### src/rtl/instr_sequencer_if.sv
// Instruction sequencer bus bundle.
// Carries the run request, the instruction-memory and data-memory
// handshakes, and the decoded fields and status flags produced by the
// sequencer.
//   master : the sequencer side (drives requests, pc, decode fields, status)
//   slave  : the memory / control side (drives run, acks and read data)
interface instr_sequencer_if;
  logic       run;
  logic       imem_req;
  logic       imem_ack;
  logic [7:0] imem_rdata;
  logic [7:0] pc;
  logic       dmem_req;
  logic       dmem_we;
  logic       dmem_ack;
  logic [7:0] dmem_rdata;
  logic [7:0] dmem_addr;
  logic [7:0] load_data;
  logic [2:0] opcode;
  logic [1:0] rd_sel;
  logic [1:0] rs_sel;
  logic       reg_wr_en;
  logic       busy;
  logic       instr_done;

  modport master (
    input  run, imem_ack, imem_rdata, dmem_ack, dmem_rdata,
    output imem_req, pc, dmem_req, dmem_we, dmem_addr, load_data,
           opcode, rd_sel, rs_sel, reg_wr_en, busy, instr_done
  );

  modport slave (
    output run, imem_ack, imem_rdata, dmem_ack, dmem_rdata,
    input  imem_req, pc, dmem_req, dmem_we, dmem_addr, load_data,
           opcode, rd_sel, rs_sel, reg_wr_en, busy, instr_done
  );
endinterface

### src/rtl/instr_sequencer.sv
// Instruction sequencer.
// Fetches one instruction byte per instruction from instruction memory,
// decodes it, fetches a second operand byte for load/store, performs the
// data-memory access and retires through a one-cycle write-back.
// Ports:
//   clk   : single clock, all state changes on its rising edge
//   rst_n : asynchronous active-low reset
//   bus   : instr_sequencer_if master modport (run, imem/dmem handshakes,
//           pc, dmem_addr, load_data, opcode/rd_sel/rs_sel, reg_wr_en,
//           busy, instr_done)
module instr_sequencer #(
  parameter logic [7:0] RESET_PC = 8'h00
) (
  input  logic               clk,
  input  logic               rst_n,
  instr_sequencer_if.master  bus
);

  typedef enum logic [2:0] {
    IDLE,
    FETCH,
    DECODE,
    FETCH2,
    MEM,
    WB
  } state_e;

  localparam logic [2:0] OP_LOAD  = 3'b000;
  localparam logic [2:0] OP_STORE = 3'b111;

  state_e     state_q, state_d;
  logic [7:0] pc_q, pc_d;
  // IR bit 0 carries no decode meaning, so only bits 7:1 are kept.
  logic [7:1] ir_q, ir_d;
  logic [7:0] dmem_addr_q, dmem_addr_d;
  logic [7:0] load_data_q, load_data_d;

  logic imem_req;
  logic dmem_req;
  logic dmem_we;
  logic reg_wr_en;
  logic instr_done;
  logic is_mem;
  logic is_store;

  assign is_store = (ir_q[7:5] == OP_STORE);
  assign is_mem   = (ir_q[7:5] == OP_LOAD) || is_store;

  always_ff @(posedge clk or negedge rst_n) begin
    if (!rst_n) begin
      state_q     <= IDLE;
      pc_q        <= RESET_PC;
      ir_q        <= '0;
      dmem_addr_q <= 8'h00;
      load_data_q <= 8'h00;
    end else begin
      state_q     <= state_d;
      pc_q        <= pc_d;
      ir_q        <= ir_d;
      dmem_addr_q <= dmem_addr_d;
      load_data_q <= load_data_d;
    end
  end

  always_comb begin
    state_d     = state_q;
    pc_d        = pc_q;
    ir_d        = ir_q;
    dmem_addr_d = dmem_addr_q;
    load_data_d = load_data_q;
    imem_req    = 1'b0;
    dmem_req    = 1'b0;
    dmem_we     = 1'b0;
    reg_wr_en   = 1'b0;
    instr_done  = 1'b0;

    case (state_q)
      IDLE: begin
        if (bus.run) begin
          state_d = FETCH;
        end
      end

      FETCH: begin
        imem_req = 1'b1;
        if (bus.imem_ack) begin
          ir_d    = bus.imem_rdata[7:1];
          pc_d    = pc_q + 8'd1;
          state_d = DECODE;
        end
      end

      DECODE: begin
        state_d = is_mem ? FETCH2 : WB;
      end

      FETCH2: begin
        imem_req = 1'b1;
        if (bus.imem_ack) begin
          dmem_addr_d = bus.imem_rdata;
          pc_d        = pc_q + 8'd1;
          state_d     = MEM;
        end
      end

      MEM: begin
        dmem_req = 1'b1;
        dmem_we  = is_store;
        if (bus.dmem_ack) begin
          if (is_store) begin
            // A store retires directly from its acked MEM cycle.
            instr_done = 1'b1;
            state_d    = bus.run ? FETCH : IDLE;
          end else begin
            load_data_d = bus.dmem_rdata;
            state_d     = WB;
          end
        end
      end

      WB: begin
        reg_wr_en  = 1'b1;
        instr_done = 1'b1;
        state_d    = bus.run ? FETCH : IDLE;
      end

      default: begin
        state_d = IDLE;
      end
    endcase
  end

  assign bus.imem_req   = imem_req;
  assign bus.dmem_req   = dmem_req;
  assign bus.dmem_we    = dmem_we;
  assign bus.reg_wr_en  = reg_wr_en;
  assign bus.instr_done = instr_done;
  assign bus.busy       = (state_q != IDLE);
  assign bus.pc         = pc_q;
  assign bus.dmem_addr  = dmem_addr_q;
  assign bus.load_data  = load_data_q;
  assign bus.opcode     = ir_q[7:5];
  assign bus.rd_sel     = ir_q[4:3];
  assign bus.rs_sel     = ir_q[2:1];

endmodule

### src/flat_wrapper.sv
// flat-port wrapper written by rule: the top's interface ports become plain ports
module instr_sequencer_flat 
#(
  parameter logic [7:0] RESET_PC = 8'h00
)
  (clk, rst_n, bus_run, bus_imem_ack, bus_imem_rdata, bus_dmem_ack, bus_dmem_rdata, bus_imem_req, bus_pc, bus_dmem_req, bus_dmem_we, bus_dmem_addr, bus_load_data, bus_opcode, bus_rd_sel, bus_rs_sel, bus_reg_wr_en, bus_busy, bus_instr_done);
  instr_sequencer_if bus_i ();
  input  logic clk;
  input  logic rst_n;
  input wire logic [$bits(bus_i.run)-1:0] bus_run;
  input wire logic [$bits(bus_i.imem_ack)-1:0] bus_imem_ack;
  input wire logic [$bits(bus_i.imem_rdata)-1:0] bus_imem_rdata;
  input wire logic [$bits(bus_i.dmem_ack)-1:0] bus_dmem_ack;
  input wire logic [$bits(bus_i.dmem_rdata)-1:0] bus_dmem_rdata;
  output wire logic [$bits(bus_i.imem_req)-1:0] bus_imem_req;
  output wire logic [$bits(bus_i.pc)-1:0] bus_pc;
  output wire logic [$bits(bus_i.dmem_req)-1:0] bus_dmem_req;
  output wire logic [$bits(bus_i.dmem_we)-1:0] bus_dmem_we;
  output wire logic [$bits(bus_i.dmem_addr)-1:0] bus_dmem_addr;
  output wire logic [$bits(bus_i.load_data)-1:0] bus_load_data;
  output wire logic [$bits(bus_i.opcode)-1:0] bus_opcode;
  output wire logic [$bits(bus_i.rd_sel)-1:0] bus_rd_sel;
  output wire logic [$bits(bus_i.rs_sel)-1:0] bus_rs_sel;
  output wire logic [$bits(bus_i.reg_wr_en)-1:0] bus_reg_wr_en;
  output wire logic [$bits(bus_i.busy)-1:0] bus_busy;
  output wire logic [$bits(bus_i.instr_done)-1:0] bus_instr_done;
  assign bus_i.run = bus_run;
  assign bus_i.imem_ack = bus_imem_ack;
  assign bus_i.imem_rdata = bus_imem_rdata;
  assign bus_i.dmem_ack = bus_dmem_ack;
  assign bus_i.dmem_rdata = bus_dmem_rdata;
  assign bus_imem_req = bus_i.imem_req;
  assign bus_pc = bus_i.pc;
  assign bus_dmem_req = bus_i.dmem_req;
  assign bus_dmem_we = bus_i.dmem_we;
  assign bus_dmem_addr = bus_i.dmem_addr;
  assign bus_load_data = bus_i.load_data;
  assign bus_opcode = bus_i.opcode;
  assign bus_rd_sel = bus_i.rd_sel;
  assign bus_rs_sel = bus_i.rs_sel;
  assign bus_reg_wr_en = bus_i.reg_wr_en;
  assign bus_busy = bus_i.busy;
  assign bus_instr_done = bus_i.instr_done;
  instr_sequencer #(.RESET_PC(RESET_PC)) u_core (.clk(clk), .rst_n(rst_n), .bus(bus_i));
endmodule
### config.mk
export PLATFORM = ihp-sg13g2
export DESIGN_NAME = instr_sequencer_flat
export DESIGN_NICKNAME = d
export VERILOG_FILES = /design/src/rtl/instr_sequencer_if.sv /design/src/rtl/instr_sequencer.sv /design/src/flat_wrapper.sv
export SDC_FILE = /design/constraint.sdc
export NUM_CORES = 1
export LEC_CHECK = 0
export ABC_CLOCK_PERIOD_IN_PS = 1000
export BUFFER_PORTS_ARGS = -buffer_cell sg13g2_buf_2
export CAP_MARGIN = 20
export CORE_UTILIZATION = 40
export CTS_BUF_LIST = sg13g2_buf_8
export DETAILED_ROUTE_END_ITERATION = 6
export PLACE_DENSITY_LB_ADDON = 0.25
export SYNTH_ARGS = -nofsm -noshare
export SYNTH_HDL_FRONTEND = slang
export SYNTH_SLANG_ARGS = --single-unit
### constraint.sdc
create_clock -name clk -period 1 [get_ports clk]
set_input_delay 0 -clock clk [delete_from_list [all_inputs] [get_ports clk]]
set_output_delay 0 -clock clk [all_outputs]
set_load 0.05 [all_outputs]
# Yosys cells after proc, flatten, opt, wreduce, memory -nomap -nowiden

Index checks and enable logic that the tools add are counted.

Bits in registers: 34
Logic and storage cells: 42
Output and inout port bits: 37

Reductions and logical operators: 10
Bitwise gates (word level): 1
$add $sub $neg: 1
Equality and inequality tests: 10
Muxes and demuxes: 15

Operators with widths:

| kind                                                            | number |
|---|---|
| 3-bit 2-to-1 mux                                                | 6 |
| 3-bit one-hot mux with 6 select lines                           | 1 |
| 3-bit == test, second input constant                            | 3 |
| 8-bit by 1-bit adder with 8-bit output, second input constant   | 1 |
| 2-bit inequality test, second input constant                    | 4 |
| 1-bit 2-to-1 mux                                                | 7 |
| 3-bit by 2-bit == test with 1-bit output, second input constant | 2 |
| 3-bit logical NOT                                               | 2 |
| 2-bit AND reduction                                             | 3 |
| 4-bit AND reduction                                             | 1 |
| 3-bit by 1-bit == test with 1-bit output, second input constant | 1 |
| 3-bit AND reduction                                             | 1 |
| 3-bit nonzero test                                              | 1 |
| 1-bit one-hot mux with 2 select lines                           | 1 |
| 2-bit OR reduction                                              | 1 |
| 1-bit logical OR                                                | 1 |
| 1-bit inverter                                                  | 1 |

# Longest topological paths before layout

Gate-level depths: netlist (run 1).

Depth in word-level cells: 4
Depth in mapped cells: 5
Depth with buffers taken out: 4

# Worst setup path after synthesis (run 1)

Ideal clock, no wire load.

Kind: register to register
Start point: register u_core.state_q[2]
End point: register u_core.ir_q[7] (netlist bit)
Setup time: 124 ps
Cell stages (with the launch flop): 6
Path slack: -84 ps
Data required time: 876 ps
Buffers on the path: 1
Arrival: 961 ps
Path through: dfrbpq_1 buf_8 nor2b_2 nand2_2 nor2_2 mux2_1

Longest elaborated chain between the ends: 2

Ends and longest elaborated chain:

| element                                  | RTL line              | text |
|---|---|---|
| start, declared                          | instr_sequencer.sv:31 | `state_e state_q, state_d;` |
| start signal, assigned                   | instr_sequencer.sv:57 | `state_q <= state_d;` |
| 3-bit by 1-bit == test with 1-bit output | instr_sequencer.sv:77 | `case (state_q)` |
| 2-bit AND reduction (no source line)     | -                     |  |
| end signal, assigned                     | instr_sequencer.sv:59 | `ir_q <= ir_d;` |
| end, declared                            | instr_sequencer.sv:34 | `logic [7:1] ir_q, ir_d;` |

No other way between the ends.
A chain may end at the register's enable or synchronous reset.

# Final worst setup path (run 1)

Start point: register u_core.state_q[0]
End point: register u_core.state_q[2]

Longest elaborated chain between the ends: 3
Elaborated cells between the ends (all ways): 12
Those cells by class: eq/ne: 9; mux: 1; reduce/logical: 2

Ends and longest elaborated chain:

| element                                     | RTL line |
|---|---|
| 3-bit == test, or another cell as far along | instr_sequencer.sv:77 |
| 2-bit inequality test (no source line)      | - |
| 4-bit AND reduction (no source line)        | - |

Parallel ways exist; a longest one is shown, timed or not.

==> reports/metrics.yaml, run 1 <==
synth_nets: 138
crit_required_ns: 1.04
synthCells: 117
startpoint_type: "flop"
clockPowerShare_pct: 16.0
setup_viol: 0
num_rows: 21
crit_path_cell_trace: "buf_1 -> buf_1 -> a21o_1 -> a221oi_1 -> a21oi_1"
area_delta_synth_final_pct: 31.7
grt_max_degree: 9
p_leak_uw: 0.210
fin_crit_sh_pct: 94.4
place.gp.congestion: 0.512
initial_core_util_pct: 42.0
ys_top_cells_by_count: "34 x dfrbpq_1, 24 x mux2_1, 7 x nand2_1"
drv_fanout: 0
ys.flop_type: "dfrbpq_1"
ant_nets: 0
yosys-top-cells-area: "dfrbpq_1 61%, mux2_1 16%, xnor2_1 2.6%, xor2_1 2.1%, nand2_1 1.8%"
crit_family: "compound AO/OA/AOI/OAI gates"
grt_setup_unrepaired: "no"
synth_area_leader_cell: "dfrbpq_1"
htreeDepth: 3
p_comb_share_pct: 39.8
drv_slew: 0
dr_total_vias: 1089
p_sw_share_pct: 34.5
avgViaCountPerCell: 5.45
cts_tree: "built"
slew_headroom_pct: 90.4
grt-ovfl-total: 0
grt_pass1_vias: 1197
root_buffer: "buf_8"
first_iter_violations: 44
place.detailed.hpwl_um: 4230
p_sw_uw: 2290
min_period_ns: 0.944
final.setup.tns_ns: 0
yosysSeqAreaShare_pct: 60.5
synth_top_area_share_pct: 60.5
cpMostUsedCell: "buf_1"
drive_above_1_share_pct: 41.0
io_buffers: 57
max_freq_ghz: 1.06
cp_data_arrival_time_ns: 0.99
cp_num_buf_inv: 2
vdd_drop_max_mv: 10.5
maxCapViolations: 0
power.internal_uw: 4350
hold_violations: 0
drt_pass1_iterations: 4
hp-class: "in -> reg"
track_usage_pct: 5.53
instances_no_fill: 200
ys_seq_elements: 34
cts_sinks: 34
cts_buffers: 9
grt_pass1_wl_um: 8140
io_pins: 58
die_width_um: 118
die-area_um2: 13900
layout.nets: 217
clock_path_buffers: 2
ctsHoldBuffers: 0
yosysWarnings: 1
critPathMaxFanout: 7
path_class: "reg -> reg"
place_inst: 184
clkTransAtPathRegs_ns: 0.03
wire_per_inst_um: 26.6
drt-total-wl_um: 5320
yosysMostFrequentCell: "dfrbpq_1"
end_kind: "flop"
drc: 0
setup_ws_ns: 0.0563
antenna_found_initial: 0
outcome: "finished, final reports clean"
die_h_um: 118
crit_path_top_delay_cell: "dfrbpq_1"
antenna_cells: 0
avgSynthCellArea_um2: 23.5
taps: 0
clkLatencyLatePin_ns: 0.17
fin_worst_skew_ns: 0.00193
cp_slowest_stage_delay_ns: 0.19
power.density_nw_per_um2: 1830
tightest_slew_ns: 0.242
dp_worst_setup_slack_ns: 0.0575
core_um2: 6550
synth_area_um2: 2750
seqPwrFrac_pct: 44.2
yosysUniqueCellTypes: 28
total_power_uw: 6640
-- registers in the layout (all words and copies together), names as in the netlist --
| signal | cells |
|---|---|
| u_core.bus.dmem_addr | 8 |
| u_core.state_q | 3 |
| u_core.ir_q | 7 |
| u_core.bus.load_data | 8 |
| u_core.bus.pc | 8 |
-- path summary, 6_finish.rpt --
check / start / endpoint / slack, ns / cells past startpoint
setup / recovery: u_core.state_q[0] / u_core.state_q[2] / 0.06 / 5
hold / removal: bus_dmem_rdata[0] / u_core.bus.load_data[0] / 0.02 / 2
setup reg to reg: u_core.state_q[0] / u_core.state_q[2] / 0.06 / 5
hold reg to reg: u_core.bus.pc[1] / u_core.bus.pc[1] / 0.28 / 1
max in group asynchronous: rst_n / u_core.state_q[0] / 0.62 / 2
min in group asynchronous: rst_n / u_core.ir_q[6] / 0.07 / 1
-- area by class of cell --
type / instances / area (µm²)
Clock inverter: 6 / 32.7
Timing Repair Buffer: 72 / 677
Inverter: 1 / 5.44
Clock buffer: 9 / 212
Fill cell: 355 / 2930
Sequential cell: 34 / 1670
Multi-Input combinational cell: 78 / 1030
-- power by group through the flow --
stage / Clock, µW / Combinational [µW] / Sequential (µW)
CTS: 1090 / 2650 / 2950
finish: 1060 / 2640 / 2940
floorplan: 0 / 1080 / 3780
global placement: 0 / 2630 / 2940
detailed placement: 0 / 2650 / 2970
global route: 1160 / 2800 / 3000
-- placed cells by master (no fill, tap or decap), drive strengths merged, types with 2 or more instances in the layout --
cell type  count
buf           81
dfrbpq        34
mux2          24
nand2          9
inv            7
nor2           6
a21oi          5
xnor2          5
xor2           4
nor2b          4
nand2b         4
nand3          3
nor3           3
and3           2
a21o           2
-- logic make-up after synthesis --
kind of cell,count (synthesis),share of synthesized area [%]
AOI/OAI and AO/OA,10,3.82
xor gates and xnor gates,9,4.75
buffers and inverters,5,2.57
DFF,34,60.5
muxes,24,15.8
and+or+nand+nor,35,12.5
-- stage by stage --
step	utilization (%)	instance area, µm²	hold slack, ns
floorplan	-	2780	0.0970
global placement	51.2	3350	0.192
detailed placement	51.2	3350	0.195
CTS	54.9	3600	0.0177
global route	55.3	3630	0.0136
finish	55.3	3630	0.0239
-- timing repair --
item,in CTS,in global routing
setup buffers,0,1
gates resized for setup,0,1
endpoints found under the hold margin,0,0
endpoints found under the setup margin,0,8
-- metal layers --
layer / GRT usage, % / routed length (µm) / vias to the layer above
Metal1: - / - / 594
Metal2: 14.8 / 2970 / 486
Metal3: 8.20 / 2320 / 9
Metal4: 0 / 32 / 0
Metal5: 0 / 0 / -
No activity file was read; power rests on OpenSTA's default activity.
==> run 2, diff against run 1 <==
--- a/config.mk
+++ b/config.mk
@@ -12,6 +12,7 @@
 export CTS_BUF_LIST = sg13g2_buf_8
 export DETAILED_ROUTE_END_ITERATION = 6
 export PLACE_DENSITY_LB_ADDON = 0.25
+export SETUP_SLACK_MARGIN = 0.1
 export SYNTH_ARGS = -nofsm -noshare
 export SYNTH_HDL_FRONTEND = slang
 export SYNTH_SLANG_ARGS = --single-unit
==> reports/metrics.yaml, run 2 (same netlist as run 1, synthesis figures left out) <==
fin_area_um2: 3720
maxCapViolations: 0
setup_ws_ns: 0.134
end_kind: "primary output"
layout_common_cells: "58 x buf_2, 24 x mux2_1, 24 x dfrbpq_1"
final_common_cell: "buf_2"
worstReg2RegStart: "u_core.state_q[2]"
place.detailed.hpwl_um: 4360
core_um2: 6550
avgViaCountPerCell: 5.49
num_rows: 21
htreeDepth: 3
metal2_length_um: 3210
p_leak_uw: 0.204
track_usage_pct: 6.06
die_h_um: 118
critical_path.startpoint: "u_core.state_q[2]"
root_buffer: "buf_8"
max_freq_ghz: 1.15
placed_cell_area_um2: 3330
power.density_nw_per_um2: 1830
route.metal4.wl_um: 48
antenna_cells: 0
dr_total_vias: 1126
r2r_cells: 4
outcome: "finished, final reports clean"
tightest_slew_ns: 0.251
io_buffers: 57
grt_pass1_wl_um: 8730
grt_pass1_vias: 1237
dp_worst_setup_slack_ns: -0.0172
die_width_um: 118
min_period_ns: 0.866
cp_data_arrival_time_ns: 0.87
vdd_drop_max_mv: 8.96
die-area_um2: 13900
antenna_found_initial: 0
wl_metal3_um: 2460
crit_required_ns: 1.00
drv_slew: 0
layout.nets: 221
grt_max_degree: 9
cts_buffers: 9
r2r_slack_ns: 0.14
taps: 0
regToRegEndpoint: "u_core.bus.pc[7]"
critPathMaxFanout: 6
io_pins: 58
fin_crit_sh_pct: 86.6
clkTransAtPathRegs_ns: 0.03
n_fill_cell: 349
setup_viol: 0
slew_headroom_pct: 90.0
first_iter_violations: 45
path_class: "reg -> out"
hp-class: "in -> reg"
initial_core_util_pct: 42.0
startpoint_type: "flop"
grt-ovfl-total: 0
clkLatencyLatePin_ns: 0.17
clock_path_buffers: 2
drt_pass1_iterations: 4
ant_nets: 0
fin_worst_skew_ns: 0.00339
cts_tree: "built"
area_delta_synth_final_pct: 35.1
drt-total-wl_um: 5720
drv_fanout: 0
hold_violations: 0
cp-endpoint: "bus_reg_wr_en"
wire_per_inst_um: 27.9
place.gp.congestion: 0.527
cts_sinks: 34
grt_setup_unrepaired: "yes"
drive_above_1_share_pct: 46.3
drc: 0
[run 2: cell count changes in the layout (fill, tap and decap cells not counted), sizes merged]
cell,before,now
buf,81,85
inv,7,8
[run 2: layout make-up]
class / instances / area, µm² / share of cell area [%]
Timing Repair Buffer: 76 / 744 / 20.0
Sequential cell: 34 / 1680 / 45.3
Clock inverter: 7 / 38.1 / 1.02
Inverter: 1 / 5.44 / 0.146
Multi-Input combinational cell: 78 / 1030 / 27.8
Clock buffer: 9 / 212 / 5.71
[run 2: metal layers]
layer | up-vias | global-route usage, % | share of wire (%)
Metal1 | 606 | - | -
Metal2 | 511 | 15.8 | 56
Metal3 | 9 | 9.28 | 43
Metal4 | 0 | 0 | 0.84
Metal5 | - | 0 | 0
[run 2: report_power, final]
group	total [µW]	switching [µW]	internal, µW
logic	2770	1720	1050
registers	2970	259	2720
clock network	1070	386	680
total	6810	2360	4450
[run 2: timing repair]
action | CTS | global route
resized for setup | 3 | 11
pin swaps | 2 | 6
endpoints found under the setup margin | 21 | 32
setup buffers | 4 | 4
hold buffers | 0 | 0
[run 2: stage by stage]
step	std cells	total power, µW	setup TNS, ns	util (%)	hold WS, ns
6_report	205	6810	0	56.7	0.0195
5_1_grt	205	7120	0	56.7	0.00973
4_1_cts	201	6780	0	55.6	0.00956
3_5_place_dp	181	5610	-0.122	50.7	0.192
3_3_place_gp	181	5540	0	50.7	0.191
2_1_floorplan	117	4890	-0.941	-	0.0970
[run 2: worst min-delay path by stage]
| stage | slack [ns] | depth (start not counted) | to | from |
|---|---|---|---|---|
| after floorplan | 0.1 | 0 | u_core.bus.dmem_addr[0] | rst_n |
| after global placement | 0.19 | 2 | u_core.bus.dmem_addr[0] | bus_imem_rdata[0] |
| after detailed placement | 0.19 | 2 | u_core.bus.dmem_addr[0] | bus_imem_rdata[0] |
| after CTS | 0.01 | 2 | u_core.bus.dmem_addr[0] | bus_imem_rdata[0] |
| after global routing | 0.01 | 2 | u_core.bus.load_data[3] | bus_dmem_rdata[3] |
| final | 0.02 | 2 | u_core.bus.dmem_addr[0] | bus_imem_rdata[0] |
[run 2: worst max-delay path: stages (launching register included)]
cell      delay (ns)
dfrbpq_2        0.22
buf_4           0.12
nor2b_1         0.12
and2_1          0.11
buf_4           0.12
==> run 3, diff against run 2 <==
--- a/config.mk
+++ b/config.mk
@@ -8,7 +8,7 @@
 export ABC_CLOCK_PERIOD_IN_PS = 1000
 export BUFFER_PORTS_ARGS = -buffer_cell sg13g2_buf_2
 export CAP_MARGIN = 20
-export CORE_UTILIZATION = 40
+export CORE_UTILIZATION = 50
 export CTS_BUF_LIST = sg13g2_buf_8
 export DETAILED_ROUTE_END_ITERATION = 6
 export PLACE_DENSITY_LB_ADDON = 0.25
@@ -16,3 +16,4 @@
 export SYNTH_ARGS = -nofsm -noshare
 export SYNTH_HDL_FRONTEND = slang
 export SYNTH_SLANG_ARGS = --single-unit
+export TNS_END_PERCENT = 100
==> reports/metrics.yaml, run 3 (same netlist as run 1, synthesis figures left out) <==
outcome: "finished, final reports clean"
antenna_found_initial: 0
p_sw_share_pct: 34.4
maxCapViolations: 0
critPathMaxFanout: 8
place.detailed.hpwl_um: 4290
cp_num_cells: 5
drc: 0
drv_slew: 0
dr_total_vias: 1102
ctsHoldBuffers: 0
dp_worst_setup_slack_ns: 0.0149
clockPowerShare_pct: 15.5
track_usage_pct: 6.57
clkLatencyLatePin_ns: 0.16
worstHoldEndpoint: "u_core.bus.dmem_addr[0]"
grt_max_degree: 9
layout.nets: 224
ant_nets: 0
io_pins: 58
core_um2: 5310
setup_ws_ns: 0.0982
drt_pass1_iterations: 4
hold_violations: 0
n_fill_cell: 246
wire_per_inst_um: 26.3
power.density_nw_per_um2: 1820
place.gp.congestion: 0.529
end_kind: "flop"
wl_metal3_um: 2170
initial_core_util_pct: 51.8
regArea_um2: 1680
area_delta_synth_final_pct: 36.1
p_leak_uw: 0.126
setup_viol: 0
drive_above_1_share_pct: 45.7
cts_tree: "built"
fin_worst_skew_ns: 0.00230
clkTransAtPathRegs_ns: 0.03
grt_pass1_wl_um: 8520
holdPathStages: 2
antenna_cells: 0
r2r_slack_ns: 0.1
cp_num_buf_inv: 2
final_common_cell: "buf_2"
fin_area_um2: 3740
taps: 0
total_power_uw: 6800
metal2_length_um: 3240
p_sw_uw: 2340
crit_path_cell_trace: "buf_1 -> nor2b_2 -> and3_1 -> buf_8 -> mux2_1"
fin_crit_sh_pct: 90.2
clock_path_buffers: 2
r2r_cells: 5
crit_required_ns: 1.04
avgViaCountPerCell: 5.30
multi_input_area_um2: 1040
drv_fanout: 0
power.internal_uw: 4460
num_rows: 19
max_freq_ghz: 1.11
crit_path_top_delay_cell: "dfrbpq_2"
startpoint_type: "flop"
grt_setup_unrepaired: "yes"
route.metal4.wl_um: 66
regToRegEndpoint: "u_core.bus.dmem_addr[5]"
die-area_um2: 11900
die_width_um: 109
layout_common_cells: "59 x buf_2, 24 x mux2_1, 24 x dfrbpq_1"
hp-class: "in -> reg"
min_period_ns: 0.902
grt_pass1_vias: 1206
grt-ovfl-total: 0
seqPwrFrac_pct: 43.8
worstReg2RegStart: "u_core.state_q[2]"
die_h_um: 109
hold_start: "bus_imem_rdata[0]"
io_buffers: 57
first_iter_violations: 39
final.setup.tns_ns: 0
root_buffer: "buf_8"
drt-total-wl_um: 5470
cts_sinks: 34
p_comb_share_pct: 40.7
vdd_drop_max_mv: 16.6
cp_slowest_stage_delay_ns: 0.20
htreeDepth: 3
path_class: "reg -> reg"
placed_cell_area_um2: 3350
slew_headroom_pct: 91.2
cp_data_arrival_time_ns: 0.94
crit_family: "simple AND/OR/NAND/NOR gates"
tightest_slew_ns: 0.221
cts_buffers: 9
## run 3: cell count changes in the layout (fill, tap and decap cells not counted), sizes merged
cell	previous run	this run
buf	85	88
## run 3: worst max-delay path by stage
| stage | startpoint | endpoint | slack (ns) |
|---|---|---|---|
| after floorplan | u_core.state_q[2] | u_core.ir_q[1] | -0.08 |
| after global placement | u_core.state_q[2] | u_core.bus.load_data[5] | 0.05 |
| after detailed placement | u_core.state_q[2] | u_core.bus.load_data[2] | 0.01 |
| after CTS | u_core.state_q[2] | u_core.state_q[0] | 0.09 |
| after global routing | u_core.state_q[2] | u_core.bus.pc[7] | 0.03 |
| final | u_core.state_q[2] | u_core.bus.dmem_addr[5] | 0.1 |
## run 3: stage by stage
stage                     instances  hold WS [ns]  util, %
after floorplan                 117        0.0970        -
after global placement          182         0.194     63.2
after detailed placement        182         0.194     63.2
after CTS                       201        0.0249     69.0
after global routing            208        0.0240     70.5
final                           208        0.0299     70.5
## run 3: worst reg2reg max path: stages, from the launching register on
cell and delay, ns:
dfrbpq_2 0.20, buf_1 0.09, nor2b_2 0.08, and3_1 0.15, buf_8 0.10, mux2_1 0.16
## run 3: area by class of cell
class	count	share of cell area (%)
Clock buffer	9	5.67
Clock inverter	7	1.02
Inverter	1	0.145
Multi-Input combinational cell	78	27.7
Sequential cell	34	45.0
Timing Repair Buffer	79	20.5
## run 3: routing by layer
metal	vias to the layer above	part of all wire (%)	global-route usage, %
Metal5	-	0	0
Metal4	0	1.2	0
Metal3	11	40	9.15
Metal2	481	59	18.4
Metal1	610	-	-
## run 3: power by group through the flow
stage | registers, µW | logic (µW) | clock network, µW
final | 2970 | 2770 | 1060
after global routing | 3030 | 2920 | 1140
after CTS | 2980 | 2680 | 1070
after detailed placement | 2980 | 2620 | 0
after global placement | 2960 | 2580 | 0
after floorplan | 3800 | 1080 | 0
## run 3: timing repair
| action | 4_1_cts | 5_1_grt |
|---|---|---|
| setup endpoints to repair | 20 | 33 |
| setup buffers | 3 | 7 |
| pin swaps | 4 | 7 |
| resized for setup | 2 | 6 |
